[src/rtl/dca_matrix_mreg2store.sv]
// Reads a resident matrix out of the mreg one row per cycle and streams it as tensor-row beats.
// Rows beyond the requested count are drained silently. Column masking: DCA_MATRIX_MREG2STORE_COL_MASK_EN.
module dca_matrix_mreg2store #(
    parameter int MATRIX_NUM_ROW   = 4,
    parameter int MATRIX_NUM_COL   = 4,
    parameter int BW_TENSOR_SCALAR = 32,
    parameter int BW_TENSOR_ROW    = MATRIX_NUM_COL * BW_TENSOR_SCALAR,
    parameter int BW_NUM_ROW       = $clog2(MATRIX_NUM_ROW + 1)
) (
    input  logic                     clk,
    input  logic                     rst,
    input  logic                     clear,
    input  logic                     enable,
    output logic                     busy,
    output logic                     storereg_wready,
    input  logic                     storereg_wrequest,
    input  logic [BW_NUM_ROW-1:0]    store_num_row,
`ifdef DCA_MATRIX_MREG2STORE_COL_MASK_EN
    input  logic [$clog2(MATRIX_NUM_COL+1)-1:0] store_num_col,
`endif
    output logic                     mreg_move_renable,
    input  logic [BW_TENSOR_ROW-1:0] mreg_move_rdata_list1d,
    output logic                     store_tensor_row_rvalid,
    output logic                     store_tensor_row_rlast,
    output logic [BW_TENSOR_ROW-1:0] store_tensor_row_rdata,
    input  logic                     store_tensor_row_rready,
    output logic                     store_done
);

    localparam logic [BW_NUM_ROW-1:0] MAX_ROW  = BW_NUM_ROW'(MATRIX_NUM_ROW);
    localparam logic [BW_NUM_ROW-1:0] LAST_ROW = BW_NUM_ROW'(MATRIX_NUM_ROW - 1);

    typedef enum logic [1:0] {IDLE, SEND, DRAIN} state_t;

    state_t                  state_q;
    logic [BW_NUM_ROW-1:0]   row_cnt_q;
    logic [BW_NUM_ROW-1:0]   num_q;
    logic [BW_NUM_ROW-1:0]   num_row_d;
    logic                    in_send;
    logic                    in_drain;
    logic                    hs;
    logic                    is_last;
    logic                    at_end;
    logic [BW_TENSOR_ROW-1:0] row_masked;

    assign num_row_d = (store_num_row > MAX_ROW) ? MAX_ROW : store_num_row;

    assign in_send  = (state_q == SEND);
    assign in_drain = (state_q == DRAIN);
    assign hs       = in_send & enable & store_tensor_row_rready;
    assign is_last  = in_send && (row_cnt_q == BW_NUM_ROW'(num_q - 1'b1));
    assign at_end   = (row_cnt_q == LAST_ROW);

    assign busy                    = (state_q != IDLE);
    assign storereg_wready         = (state_q == IDLE);
    assign store_tensor_row_rvalid = in_send & enable;
    assign store_tensor_row_rlast  = is_last;
    assign store_tensor_row_rdata  = in_send ? row_masked : '0;
    assign mreg_move_renable       = hs | (in_drain & enable);
    // The final mreg shift, whether it carried a beat or was a silent drain, completes the matrix.
    assign store_done              = (hs & is_last & at_end) | (in_drain & enable & at_end);

`ifdef DCA_MATRIX_MREG2STORE_COL_MASK_EN
    localparam int BW_NUM_COL = $clog2(MATRIX_NUM_COL + 1);
    localparam logic [BW_NUM_COL-1:0] MAX_COL = BW_NUM_COL'(MATRIX_NUM_COL);

    logic [BW_NUM_COL-1:0] num_col_q;

    always_ff @(posedge clk) begin
        if (rst || clear) begin
            num_col_q <= '0;
        end else if (enable && state_q == IDLE && storereg_wrequest) begin
            num_col_q <= (store_num_col > MAX_COL) ? MAX_COL : store_num_col;
        end
    end

    always_comb begin
        row_masked = mreg_move_rdata_list1d;
        for (int c = 0; c < MATRIX_NUM_COL; c++) begin
            if (c >= int'(num_col_q)) begin
                row_masked[c*BW_TENSOR_SCALAR +: BW_TENSOR_SCALAR] = '0;
            end
        end
    end
`else
    assign row_masked = mreg_move_rdata_list1d;
`endif

    // A zero row count still goes through DRAIN so the mreg always sees a full matrix of shifts.
    always_ff @(posedge clk) begin
        if (rst || clear) begin
            state_q   <= IDLE;
            row_cnt_q <= '0;
            num_q     <= '0;
        end else if (enable) begin
            case (state_q)
                IDLE: begin
                    if (storereg_wrequest) begin
                        num_q     <= num_row_d;
                        row_cnt_q <= '0;
                        state_q   <= (num_row_d != '0) ? SEND : DRAIN;
                    end
                end
                SEND: begin
                    if (hs) begin
                        if (!is_last) begin
                            row_cnt_q <= row_cnt_q + 1'b1;
                        end else if (at_end) begin
                            row_cnt_q <= '0;
                            state_q   <= IDLE;
                        end else begin
                            row_cnt_q <= row_cnt_q + 1'b1;
                            state_q   <= DRAIN;
                        end
                    end
                end
                DRAIN: begin
                    if (at_end) begin
                        row_cnt_q <= '0;
                        state_q   <= IDLE;
                    end else begin
                        row_cnt_q <= row_cnt_q + 1'b1;
                    end
                end
                default: state_q <= IDLE;
            endcase
        end
    end

endmodule

[config.mk]
export PLATFORM = asap7
export DESIGN_NAME = dca_matrix_mreg2store
export DESIGN_NICKNAME = d
export VERILOG_FILES = /design/src/rtl/dca_matrix_mreg2store.sv
export SDC_FILE = /design/constraint.sdc
export NUM_CORES = 1
export LEC_CHECK = 0
export BUFFER_PORTS_ARGS = -buffer_cell BUFx2_ASAP7_75t_R
export CORE_ASPECT_RATIO = 0.6
export CORE_MARGIN = 1
export CORE_UTILIZATION = 29
export CORNER = WC
export DETAILED_ROUTE_END_ITERATION = 8
export PLACE_DENSITY = 0.79
export SLEW_MARGIN = 20
export SYNTH_ARGS = -nofsm -noshare
export SYNTH_HDL_FRONTEND = slang
export SYNTH_SLANG_ARGS = --single-unit
[constraint.sdc]
# times in ps, capacitances in fF
create_clock -name clk -period 360 [get_ports clk]
set_clock_uncertainty 15 [all_clocks]
set_input_delay 36 -clock clk [delete_from_list [all_inputs] [get_ports clk]]
set_output_delay 36 -clock clk [all_outputs]
set_load 1 [all_outputs]
==> results of run 1 <==
[worst register-to-register path: cells and delay by family (launching register included)]
kind / cells / stage delay (ps)
fa+ha+maj: 1 / 41
compound gates: 2 / 68
flops: 1 / 118
buf+inv: 2 / 75
simple gates: 1 / 70
[state kept, by name, indices dropped and copies added, names as in the netlist]
signal / cells
num_q: 3
state_q: 2
row_cnt_q: 3
[power breakdown]
group	switching, mW	total, mW	leakage [nW]	internal, mW
sequential	0.000370	0.0217	21.2	0.0213
clock	0.00759	0.0213	5.89	0.0137
combinational	0.0238	0.0684	1220	0.0433
[area by class of cell]
type / count / area share [%]
Sequential cell: 8 / 4.22
Timing Repair Buffer: 340 / 60.5
Tap cell: 50 / 2.61
Multi-Input combinational cell: 187 / 31.1
Inverter: 9 / 0.860
Clock buffer: 4 / 0.678
[timing repair]
action                                  in CTS  in global routing
setup buffers                                5                 10
endpoints found under the setup margin     135                140
endpoints found under the hold margin        1                  0
pin swaps                                    2                 38
hold buffers                                 2                  0
cloned                                       6                 20
gates resized for setup                    117                133
[stage by stage]
stage | area [um^2] | TNS (ps) | hold WS [ps] | setup WS, ps
2_1_floorplan | 23.2 | -42.0 | 34.4 | -24.6
3_3_place_gp | 43.7 | -26.4 | 64.8 | -15.4
3_5_place_dp | 43.7 | -49.0 | 65.8 | -21.3
4_1_cts | 48.6 | -4751 | 12.9 | -93.7
5_1_grt | 55.9 | -6951 | 12.1 | -106
6_report | 55.9 | -6055 | 13.4 | -93.9
[cell families (layout without fill, tap and decap cells)]
kind of cell | Yosys count | after routing | synth area share, %
simple gates | 159 | 159 | 61.0
buf+inv | 46 | 353 | 14.8
compound gates | 25 | 25 | 12.0
flops | 8 | 8 | 10.1
xor+xnor | 2 | 2 | 1.51
fa+ha+maj | 1 | 1 | 0.567
[path summary, 6_finish.rpt]
kind	cells past startpoint	endpoint	slack, ps
worst max-delay path	6	store_done	-94
worst min register to register	3	num_q[1]$_SDFFE_PP0P_	133
worst min-delay path	3	num_q[1]$_SDFFE_PP0P_	13
worst max register to register	6	row_cnt_q[2]$_SDFFE_PP0P_	-45
[placed cells by master, fill, tap and decap left out, drive strengths merged]
cell type  count
OA21           9
AOI21          2
AO21           3
NAND2          4
AND3         138
DFFHQN         8
XOR2           1
AOI221         1
AND2           4
OAI21          5
NOR2           4
BUF          344
XNOR2          1
OR4            1
OR5            1
MAJ            1
AND4           3
OR3            4
INV            9
OA211          5
[per-layer routing]
layer | vias up | track usage, % | wire (um)
M5 | 0 | 5.90 | 132
M1 | 1474 | - | -
M6 | 0 | 0 | 0
M7 | - | 0 | 0
M2 | 1932 | 22.8 | 457
M3 | 440 | 21.6 | 585
M4 | 181 | 4.90 | 188
==> out/summary.txt, run 1 <==
Status -> finished with violations
Failing checks -> negative setup slack
RSZ-0062 raised after global routing -> yes
Critical R2R Launch -> state_q[1]$_SDFFE_PP0P_
DR vias -> 4027
Clk sinks -> 8
I/O Pins -> 271
Cells after Synth -> 241
Primary FF master, synth -> DFFHQNx1
FMAX -> 2200 MHz
Seq/Total Area, Yosys -> 10.1%
First-pass GRT wire length -> 1750 um
Initial Util -> 29.8%
Worst path arrival time -> 403 ps
DRC Markers -> 0
Register area -> 2.36 um^2
HPWL Detailed -> 968 um
Fillers -> 390
Worst-path fanout max -> 5
Placed Cells -> 551
CP Cell Sequence -> INVx1, AND3x1, OA211x2, OA211x2, OA21x2, BUFx3
GR Overflow Total -> 0
Vias in the first global route -> 3520
Number of routed nets with antenna violations -> 0
Post-Layout Cell Count -> 598
Initial detailed-routing violation count -> 80
Final Wtd Congestion -> 0.607
Largest cells by area after synthesis -> AND3x1, DFFHQNx1, BUFx2
Die H -> 8.92 um
Htree depth -> 1
LEAKAGE -> 1250 nW
Most frequent cell after synthesis -> AND3x1
Post-Syn Nets -> 378
Final Slew Violations -> 0
Core region area -> 77.6 um^2
Layout Nets -> 686
Die X-Extent -> 13.5 um
WL/cell -> 2.28 um
Clock tree buffer depth -> 2
Maximum vdd ir drop -> 0.715 mV
Mapped cell area -> 23.2 um^2
FF+latch count, synth -> 8
CP Launch Point -> row_cnt_q[0]$_SDFFE_PP0P_
Top-area cell type share of the netlist area -> 52.1%
Worst Path Required -> 309 ps
Worst Path Buf+Inv -> 2
Drt total wl -> 1360 um
Crit path launch type -> flip-flop
# setup viols final -> 138
Final setup margin -> -93.9 ps
GRT Util Overall -> 11.3%
Share of layout cells above drive strength 1 -> 67.7%
Largest net degree at the start of global routing -> 51
Worst Hold Class -> input port to flip-flop
Delay of the slowest critical-path stage -> 108 ps
Layout area overhead -> 142%
Fraction of registers with async set/reset -> 0%
CTS tree -> built
Pwr dens -> 1990 mW/mm^2
Die ar. -> 121 um^2
Yosys top cell by area -> AND3x1
Antenna diodes -> 0
Post-synth top cells -> AND3x1, BUFx2, OA21x2
Final Hold Viols -> 0
HP Start -> store_num_row[1]
Final period util -> 126%
PortBufs -> 270
Setup CP Type -> flip-flop to output port
CP top delay family -> compound AO/OA/AOI/OAI gates
Clk slew on worst S/H paths -> 21 ps
Syn avg cell area -> 0.0961 um^2
FP Rows -> 25
TritonRoute pass-1 iters -> 3
Max_cap viols -> 0
Synthesis Warnings -> 1
CTS Buf Count -> 3
Multi-input gate area -> 17.4 um^2
Tot Pwr -> 0.111 mW
Worst Tran Pin Value -> 85.2 ps
CTS Root Cell -> BUFx4
Slew margin rel. -> 73.4%
Crit path max-delay cell type -> DFFHQNx1
Critical Path Sink Type -> output port
Synth cell types -> 26
Post-route minimum period -> 454 ps
Util after Layout -> 72.1%
Worst skew pair latency -> 67 ps
Via/cell ratio -> 6.73
Most used cell, CP -> OA211x2
Note: power is estimated with default switching activity, not from simulation.
==> run 2: changes to the inputs <==
- CAP_MARGIN: default -> 20
- CORE_UTILIZATION: 29 -> 32
- PLACE_DENSITY: 0.79 -> 0.82
- clock period: 360 -> 425 ps (I/O delays scaled with it)
==> out/summary.txt, run 2 (same netlist as run 1, synthesis figures left out) <==
CP Cell Sequence -> INVx1, AND3x1, OA211x2, OA211x2, OA21x2, BUFx3
Worst Tran Pin Value -> 114 ps (+29.1 ps)
I/O Pins -> 271 (unchanged)
Core region area -> 70.7 um^2 (-9.0%)
Critical R2R Launch -> row_cnt_q[0]$_SDFFE_PP0P_
Critical Path Sink Type -> output port
DR vias -> 3586 (-11%)
Clk slew on worst S/H paths -> 21 ps (about the same)
R2R setup slack -> 25 ps (+70 ps)
GR Overflow Total -> 0 (unchanged)
First-pass GRT wire length -> 1620 um (-7.4%)
Final Hold Viols -> 0 (unchanged)
Share of layout cells above drive strength 1 -> 63.7% (-4.0 points)
Most frequent cells in the layout -> BUFx2, AND3x1, OA21x2
Hold worst-path end -> row_cnt_q[2]$_SDFFE_PP0P_
GRT Util Overall -> 11.1% (-0.16 points)
Gate power share -> 54.8% (-6.6 points)
Die ar. -> 111 um^2 (-7.7%)
Worst Hold Class -> input port to flip-flop
Htree depth -> 1 (unchanged)
Fillers -> 414 (+6.2%)
Layout area overhead -> 88.5%
Flop pwr share -> 22.8% (+3.3 points)
Vias in the first global route -> 3019 (-14%)
Number of routed nets with antenna violations -> 0 (unchanged)
Post-route minimum period -> 458 ps
Antenna diodes -> 0 (unchanged)
# setup viols final -> 22 (-84%)
Multi-input gate area -> 17.4 um^2 (-0.17%)
TritonRoute pass-1 iters -> 4 (+1)
Register area -> 2.36 um^2 (unchanged)
Initial detailed-routing violation count -> 31 (-61%)
Clock Power Share -> 22.4% (+3.2 points)
Commonest non-fill, non-tap cell in the layout -> BUFx2
M2 wire length -> 326 um (-29%)
Final period util -> 108%
FP Rows -> 24 (-4.0%)
Reg2Reg Depth -> 6 (unchanged)
PortBufs -> 270 (unchanged)
Crit path launch type -> flip-flop
Minimum hold slack -> 5.56 ps (-7.83 ps)
M3 Wirelength -> 500 um (-15%)
Setup CP Type -> flip-flop to output port
Final Wtd Congestion -> 0.551 (-9.1%)
Layout Nets -> 634 (-7.6%)
CTS tree -> built
Largest net degree at the start of global routing -> 67 (+31%)
Worst reg2reg endpoint -> row_cnt_q[2]$_SDFFE_PP0P_
Die X-Extent -> 13.0 um (-4.1%)
Most used cell, CP -> OA211x2
Final Slew Violations -> 0 (unchanged)
LEAKAGE -> 758 nW (-39%)
Die H -> 8.59 um (-3.7%)
Delay of the slowest critical-path stage -> 105 ps (-3 ps)
Slew margin rel. -> 64.3% (-9.1 points)
RSZ-0062 raised after global routing -> yes
Placed Cells -> 534 (-3.1%)
DRC Markers -> 0 (unchanged)
Worst-path fanout max -> 5 (unchanged)
Pint -> 0.0562 mW (-28%)
Status -> finished with violations
M4 WL -> 176 um (-6.4%)
WL/cell -> 2.07 um (-9.4%)
Top flop regs -> num_q: 3 flops, row_cnt_q: 3 flops, state_q: 2 flops
Sw Ratio -> 29.5% (+0.97 points)
Clk sinks -> 8 (unchanged)
Post-Layout Cell Count -> 544 (-9.0%)
HP Start -> rst
Max_cap viols -> 0 (unchanged)
Final setup margin -> -33.1 ps (+60.9 ps)
Maximum vdd ir drop -> 0.686 mV (-4.1%)
Drt total wl -> 1120 um (-18%)
CTS Root Cell -> BUFx4
Crit path max-delay cell type -> DFFHQNx1
Hold Path Depth -> 3 (unchanged)
CTS Buf Count -> 3 (unchanged)
Net Sw Power -> 0.0238 mW (-25%)
HPWL Detailed -> 945 um (-2.3%)
FMAX -> 2180 MHz
Failing checks -> negative setup slack
Via/cell ratio -> 6.59 (-2.1%)
Clock tree buffer depth -> 2 (unchanged)
Worst Path Required -> 368 ps (+58 ps)
Pwr dens -> 1850 mW/mm^2 (-7.0%)
Initial Util -> 32.8% (+2.9 points)
Worst skew pair latency -> 67 ps (about the same)
Worst path arrival time -> 401 ps (-2 ps)
==> run 2: how the worst max path moves through the flow <==
stage	from	end	slack, ps	depth (start not counted)
after global placement	row_cnt_q[2]$_SDFFE_PP0P_	store_done	32	6
final	row_cnt_q[0]$_SDFFE_PP0P_	store_done	-33	6
after detailed placement	row_cnt_q[2]$_SDFFE_PP0P_	store_done	29	6
after global routing	row_cnt_q[0]$_SDFFE_PP0P_	store_done	-43	6
after CTS	row_cnt_q[0]$_SDFFE_PP0P_	store_done	-35	6
after floorplan	row_cnt_q[0]$_SDFFE_PP0P_	store_done	34	6
==> run 2: what timing repair did <==
item,CTS,global route
resized for setup,12,7
hold buffers,0,0
setup buffers,3,2
pin swaps,1,1
endpoints found under the hold margin,0,0
setup endpoints to repair,120,107
cloned,0,1
==> run 2: stage by stage <==
step / TNS [ps] / setup slack [ps] / util [%] / cell area (um^2) / total power, mW
finish: -302 / -33.1 / 61.8 / 43.7 / 0.0808
global route: -547 / -43.4 / 61.8 / 43.7 / 0.0839
CTS: -463 / -35.3 / 61.1 / 43.2 / 0.0807
detailed placement: 0 / 28.6 / 59.9 / 42.3 / 0.0625
global placement: 0 / 31.9 / 59.9 / 42.3 / 0.0621
floorplan: 0 / 33.9 / - / 23.2 / 0.0373
==> run 2: power groups by stage <==
stage	sequential [mW]	combinational [mW]	clock [mW]
after floorplan	0.0188	0.0185	0
after global placement	0.0190	0.0431	0
after detailed placement	0.0190	0.0435	0
after CTS	0.0184	0.0438	0.0184
after global routing	0.0184	0.0462	0.0193
final	0.0184	0.0443	0.0181
==> run 2: cell type report <==
cell class,instances,share of cell area [%]
inverter,9,1.04
multi-input combinational,187,39.8
clock buffer,4,0.868
timing repair buffer,288,49.6
tap,48,3.21
sequential,8,5.41
==> run 2: metal layers <==
metal	vias to the layer above	global-route usage [%]	share of wire (%)
M5	0	6.13	11
M1	1369	-	-
M7	-	0	0
M6	0	0	0
M4	193	6.35	16
M2	1621	21.0	29
M3	403	21.1	44
==> run 2: worst max-delay path, delay by kind of cell (launching register included) <==
family	cells	cell delay, ps
buffers and inverters	2	57
AND/OR/NAND/NOR	1	31
flip-flops	1	105
AO/OA/AOI/OAI	3	140
==> run 3: changes to the inputs <==
- BUFFER_PORTS_ARGS: -buffer_cell BUFx2_ASAP7_75t_R -> default
- CORE_AREA: default -> 1 1 8.4 8.6
- CORE_ASPECT_RATIO: 0.6 -> default
- CORE_MARGIN: 1 -> default
- CORE_UTILIZATION: 32 -> default
- CTS_BUF_LIST: default -> BUFx4_ASAP7_75t_R BUFx8_ASAP7_75t_R BUFx16f_ASAP7_75t_R
- CTS_CLUSTER_SIZE: default -> 40
- DIE_AREA: default -> 0 0 9.4 9.6
- DONT_BUFFER_PORTS: default -> 1
- PLACE_DENSITY: 0.82 -> default
==> out/summary.txt, run 3 (same netlist as run 1, synthesis figures left out) <==
RSZ-0062 raised after global routing -> yes
Sw Ratio -> 31.1% (+1.6 points)
Clock tree buffer depth -> 2 (unchanged)
Most frequent cells in the layout -> AND3x1, BUFx2, OA21x2
Crit path launch type -> flip-flop
Antenna diodes -> 0 (unchanged)
Worst Path Required -> 368 ps (about the same)
FP Rows -> 27 (+13%)
Die H -> 9.60 um (+12%)
FMAX -> 2260 MHz (+3.7%)
Status -> finished with violations
Critical Path Sink Type -> output port
Pwr dens -> 2400 mW/mm^2 (+29%)
HP Start -> clear
CP Cell Sequence -> BUFx3, AND3x1, OA211x2, OA211x2, OA21x2
R2R setup slack -> 21 ps (-3 ps)
GRT Util Overall -> 10.6% (-0.56 points)
First-pass GRT wire length -> 1190 um (-26%)
Largest net degree at the start of global routing -> 72 (+7.5%)
Placed Cells -> 271 (-49%)
Maximum vdd ir drop -> 0.563 mV (-18%)
I/O Pins -> 271 (unchanged)
Die X-Extent -> 9.40 um (-28%)
HPWL Detailed -> 747 um (-21%)
Worst-path fanout max -> 4 (-1)
Die ar. -> 90.2 um^2 (-19%)
DRC Markers -> 0 (unchanged)
Hold worst-path end -> row_cnt_q[1]$_SDFFE_PP0P_
Htree depth -> 1 (unchanged)
Core region area -> 53.5 um^2 (-24%)
Layout area overhead -> 4.79%
Hold Path Depth -> 2 (-1)
M4 WL -> 255 um (+45%)
TritonRoute pass-1 iters -> 6 (+2)
CTS Buf Count -> 3 (unchanged)
Clock Power Share -> 34.5% (+12 points)
Clk slew on worst S/H paths -> 23 ps (+2 ps)
Final Slew Violations -> 0 (unchanged)
Slew margin rel. -> 57.2% (-7.1 points)
CTS Root Cell -> BUFx4
M3 Wirelength -> 315 um (-37%)
Net Sw Power -> 0.0181 mW (-24%)
Minimum hold slack -> 0.840 ps (-4.72 ps)
GR Overflow Total -> 0 (unchanged)
Commonest non-fill, non-tap cell in the layout -> AND3x1
Worst skew pair latency -> 68 ps (about the same)
Worst reg2reg endpoint -> row_cnt_q[2]$_SDFFE_PP0P_
Max_cap viols -> 0 (unchanged)
Critical R2R Launch -> state_q[0]$_SDFFE_PP0P_
DR vias -> 2438 (-32%)
Initial detailed-routing violation count -> 131 (+320%)
Via/cell ratio -> 8.52 (+29%)
Drt total wl -> 893 um (-21%)
Layout Nets -> 370 (-42%)
Worst Hold Class -> input port to flip-flop
Crit path max-delay cell type -> DFFHQNx1
WL/cell -> 3.12 um (+51%)
Final Hold Viols -> 0 (unchanged)
Gate power share -> 33.8% (-21 points)
Worst Tran Pin Value -> 137 ps (+22.7 ps)
LEAKAGE -> 337 nW (-56%)
Share of layout cells above drive strength 1 -> 22.8% (-41 points)
Clk sinks -> 8 (unchanged)
Delay of the slowest critical-path stage -> 103 ps (-2 ps)
Flop pwr share -> 31.7% (+8.9 points)
Vias in the first global route -> 2308 (-24%)
# setup viols final -> 2 (-91%)
CTS tree -> built
Reg2Reg Depth -> 6 (unchanged)
Post-route minimum period -> 442 ps (-16.4 ps)
Initial Util -> 43.2% (+10 points)
PortBufs -> 0 (-100%)
Most used cell, CP -> OA211x2
Post-Layout Cell Count -> 286 (-47%)
M2 wire length -> 199 um (-39%)
Pint -> 0.0397 mW (-29%)
Worst path arrival time -> 384 ps (-16 ps)
Final Wtd Congestion -> 0.597 (+8.2%)
Final setup margin -> -16.7 ps (+16.4 ps)
Number of routed nets with antenna violations -> 0 (unchanged)
Setup CP Type -> flip-flop to output port
Top flop regs -> num_q: 3 flops, row_cnt_q: 3 flops, state_q: 2 flops
Failing checks -> negative setup slack
Final period util -> 104% (-3.8 points)
-- run 3: layer usage --
metal,part of all wire [%],track usage [%],up-vias
M5,14,5.94,2
M6,0,0,0
M1,-,-,841
M4,29,13.6,144
M3,35,17.1,363
M7,0,0,-
M2,22,16.7,1088
-- run 3: layout make-up --
cell class / count / area (um^2)
tap: 54 / 1.57
clock buffer: 4 / 0.408
fill: 257 / 29.3
timing repair buffer: 24 / 2.06
multi-input combinational: 187 / 17.4
inverter: 9 / 0.452
sequential: 8 / 2.38
-- run 3: power groups by stage --
stage	combinational [mW]	sequential (mW)	clock, mW
after floorplan	0.0185	0.0188	0
final	0.0197	0.0185	0.0200
after global placement	0.0186	0.0191	0
after detailed placement	0.0185	0.0191	0
after CTS	0.0197	0.0185	0.0201
after global routing	0.0207	0.0185	0.0210
-- run 3: what timing repair did --
item                                   in CTS  in global routing
setup endpoints to repair                 114                 69
endpoints found under the hold margin       6                  0
gates resized for setup                     9                  4
setup buffers                               5                  0
pin swaps                                   0                  1
hold buffers                                6                  0
-- run 3: how the worst max path moves through the flow --
stage / from / endpoint / slack, ps / cells after the start
2_1_floorplan: row_cnt_q[0]$_SDFFE_PP0P_ / store_done / 34 / 6
3_3_place_gp: state_q[1]$_SDFFE_PP0P_ / store_done / 39 / 5
3_5_place_dp: state_q[0]$_SDFFE_PP0P_ / store_done / 36 / 4
4_1_cts: row_cnt_q[0]$_SDFFE_PP0P_ / store_done / -15 / 5
5_1_grt: row_cnt_q[0]$_SDFFE_PP0P_ / store_done / -23 / 5
6_report: row_cnt_q[0]$_SDFFE_PP0P_ / store_done / -17 / 5
-- run 3: stage by stage --
step / cell area [um^2] / util (%) / power (mW) / setup TNS [ps] / worst slack (ps)
after CTS: 24.2 / 45.2 / 0.0583 / -24.1 / -15.0
after global placement: 22.8 / 42.6 / 0.0377 / 0 / 39.5
after detailed placement: 22.8 / 42.6 / 0.0376 / 0 / 36.4
after global routing: 24.3 / 45.3 / 0.0601 / -40.1 / -23.0
after floorplan: 23.2 / - / 0.0373 / 0 / 33.9
final: 24.3 / 45.3 / 0.0582 / -27.3 / -16.7
-- run 3: critical path, delay by kind of cell, from the launching register on --
kind | cells | cell delay, ps
buffers and inverters | 1 | 45
AOI/OAI and AO/OA | 3 | 143
and+or+nand+nor | 1 | 24
DFF | 1 | 103
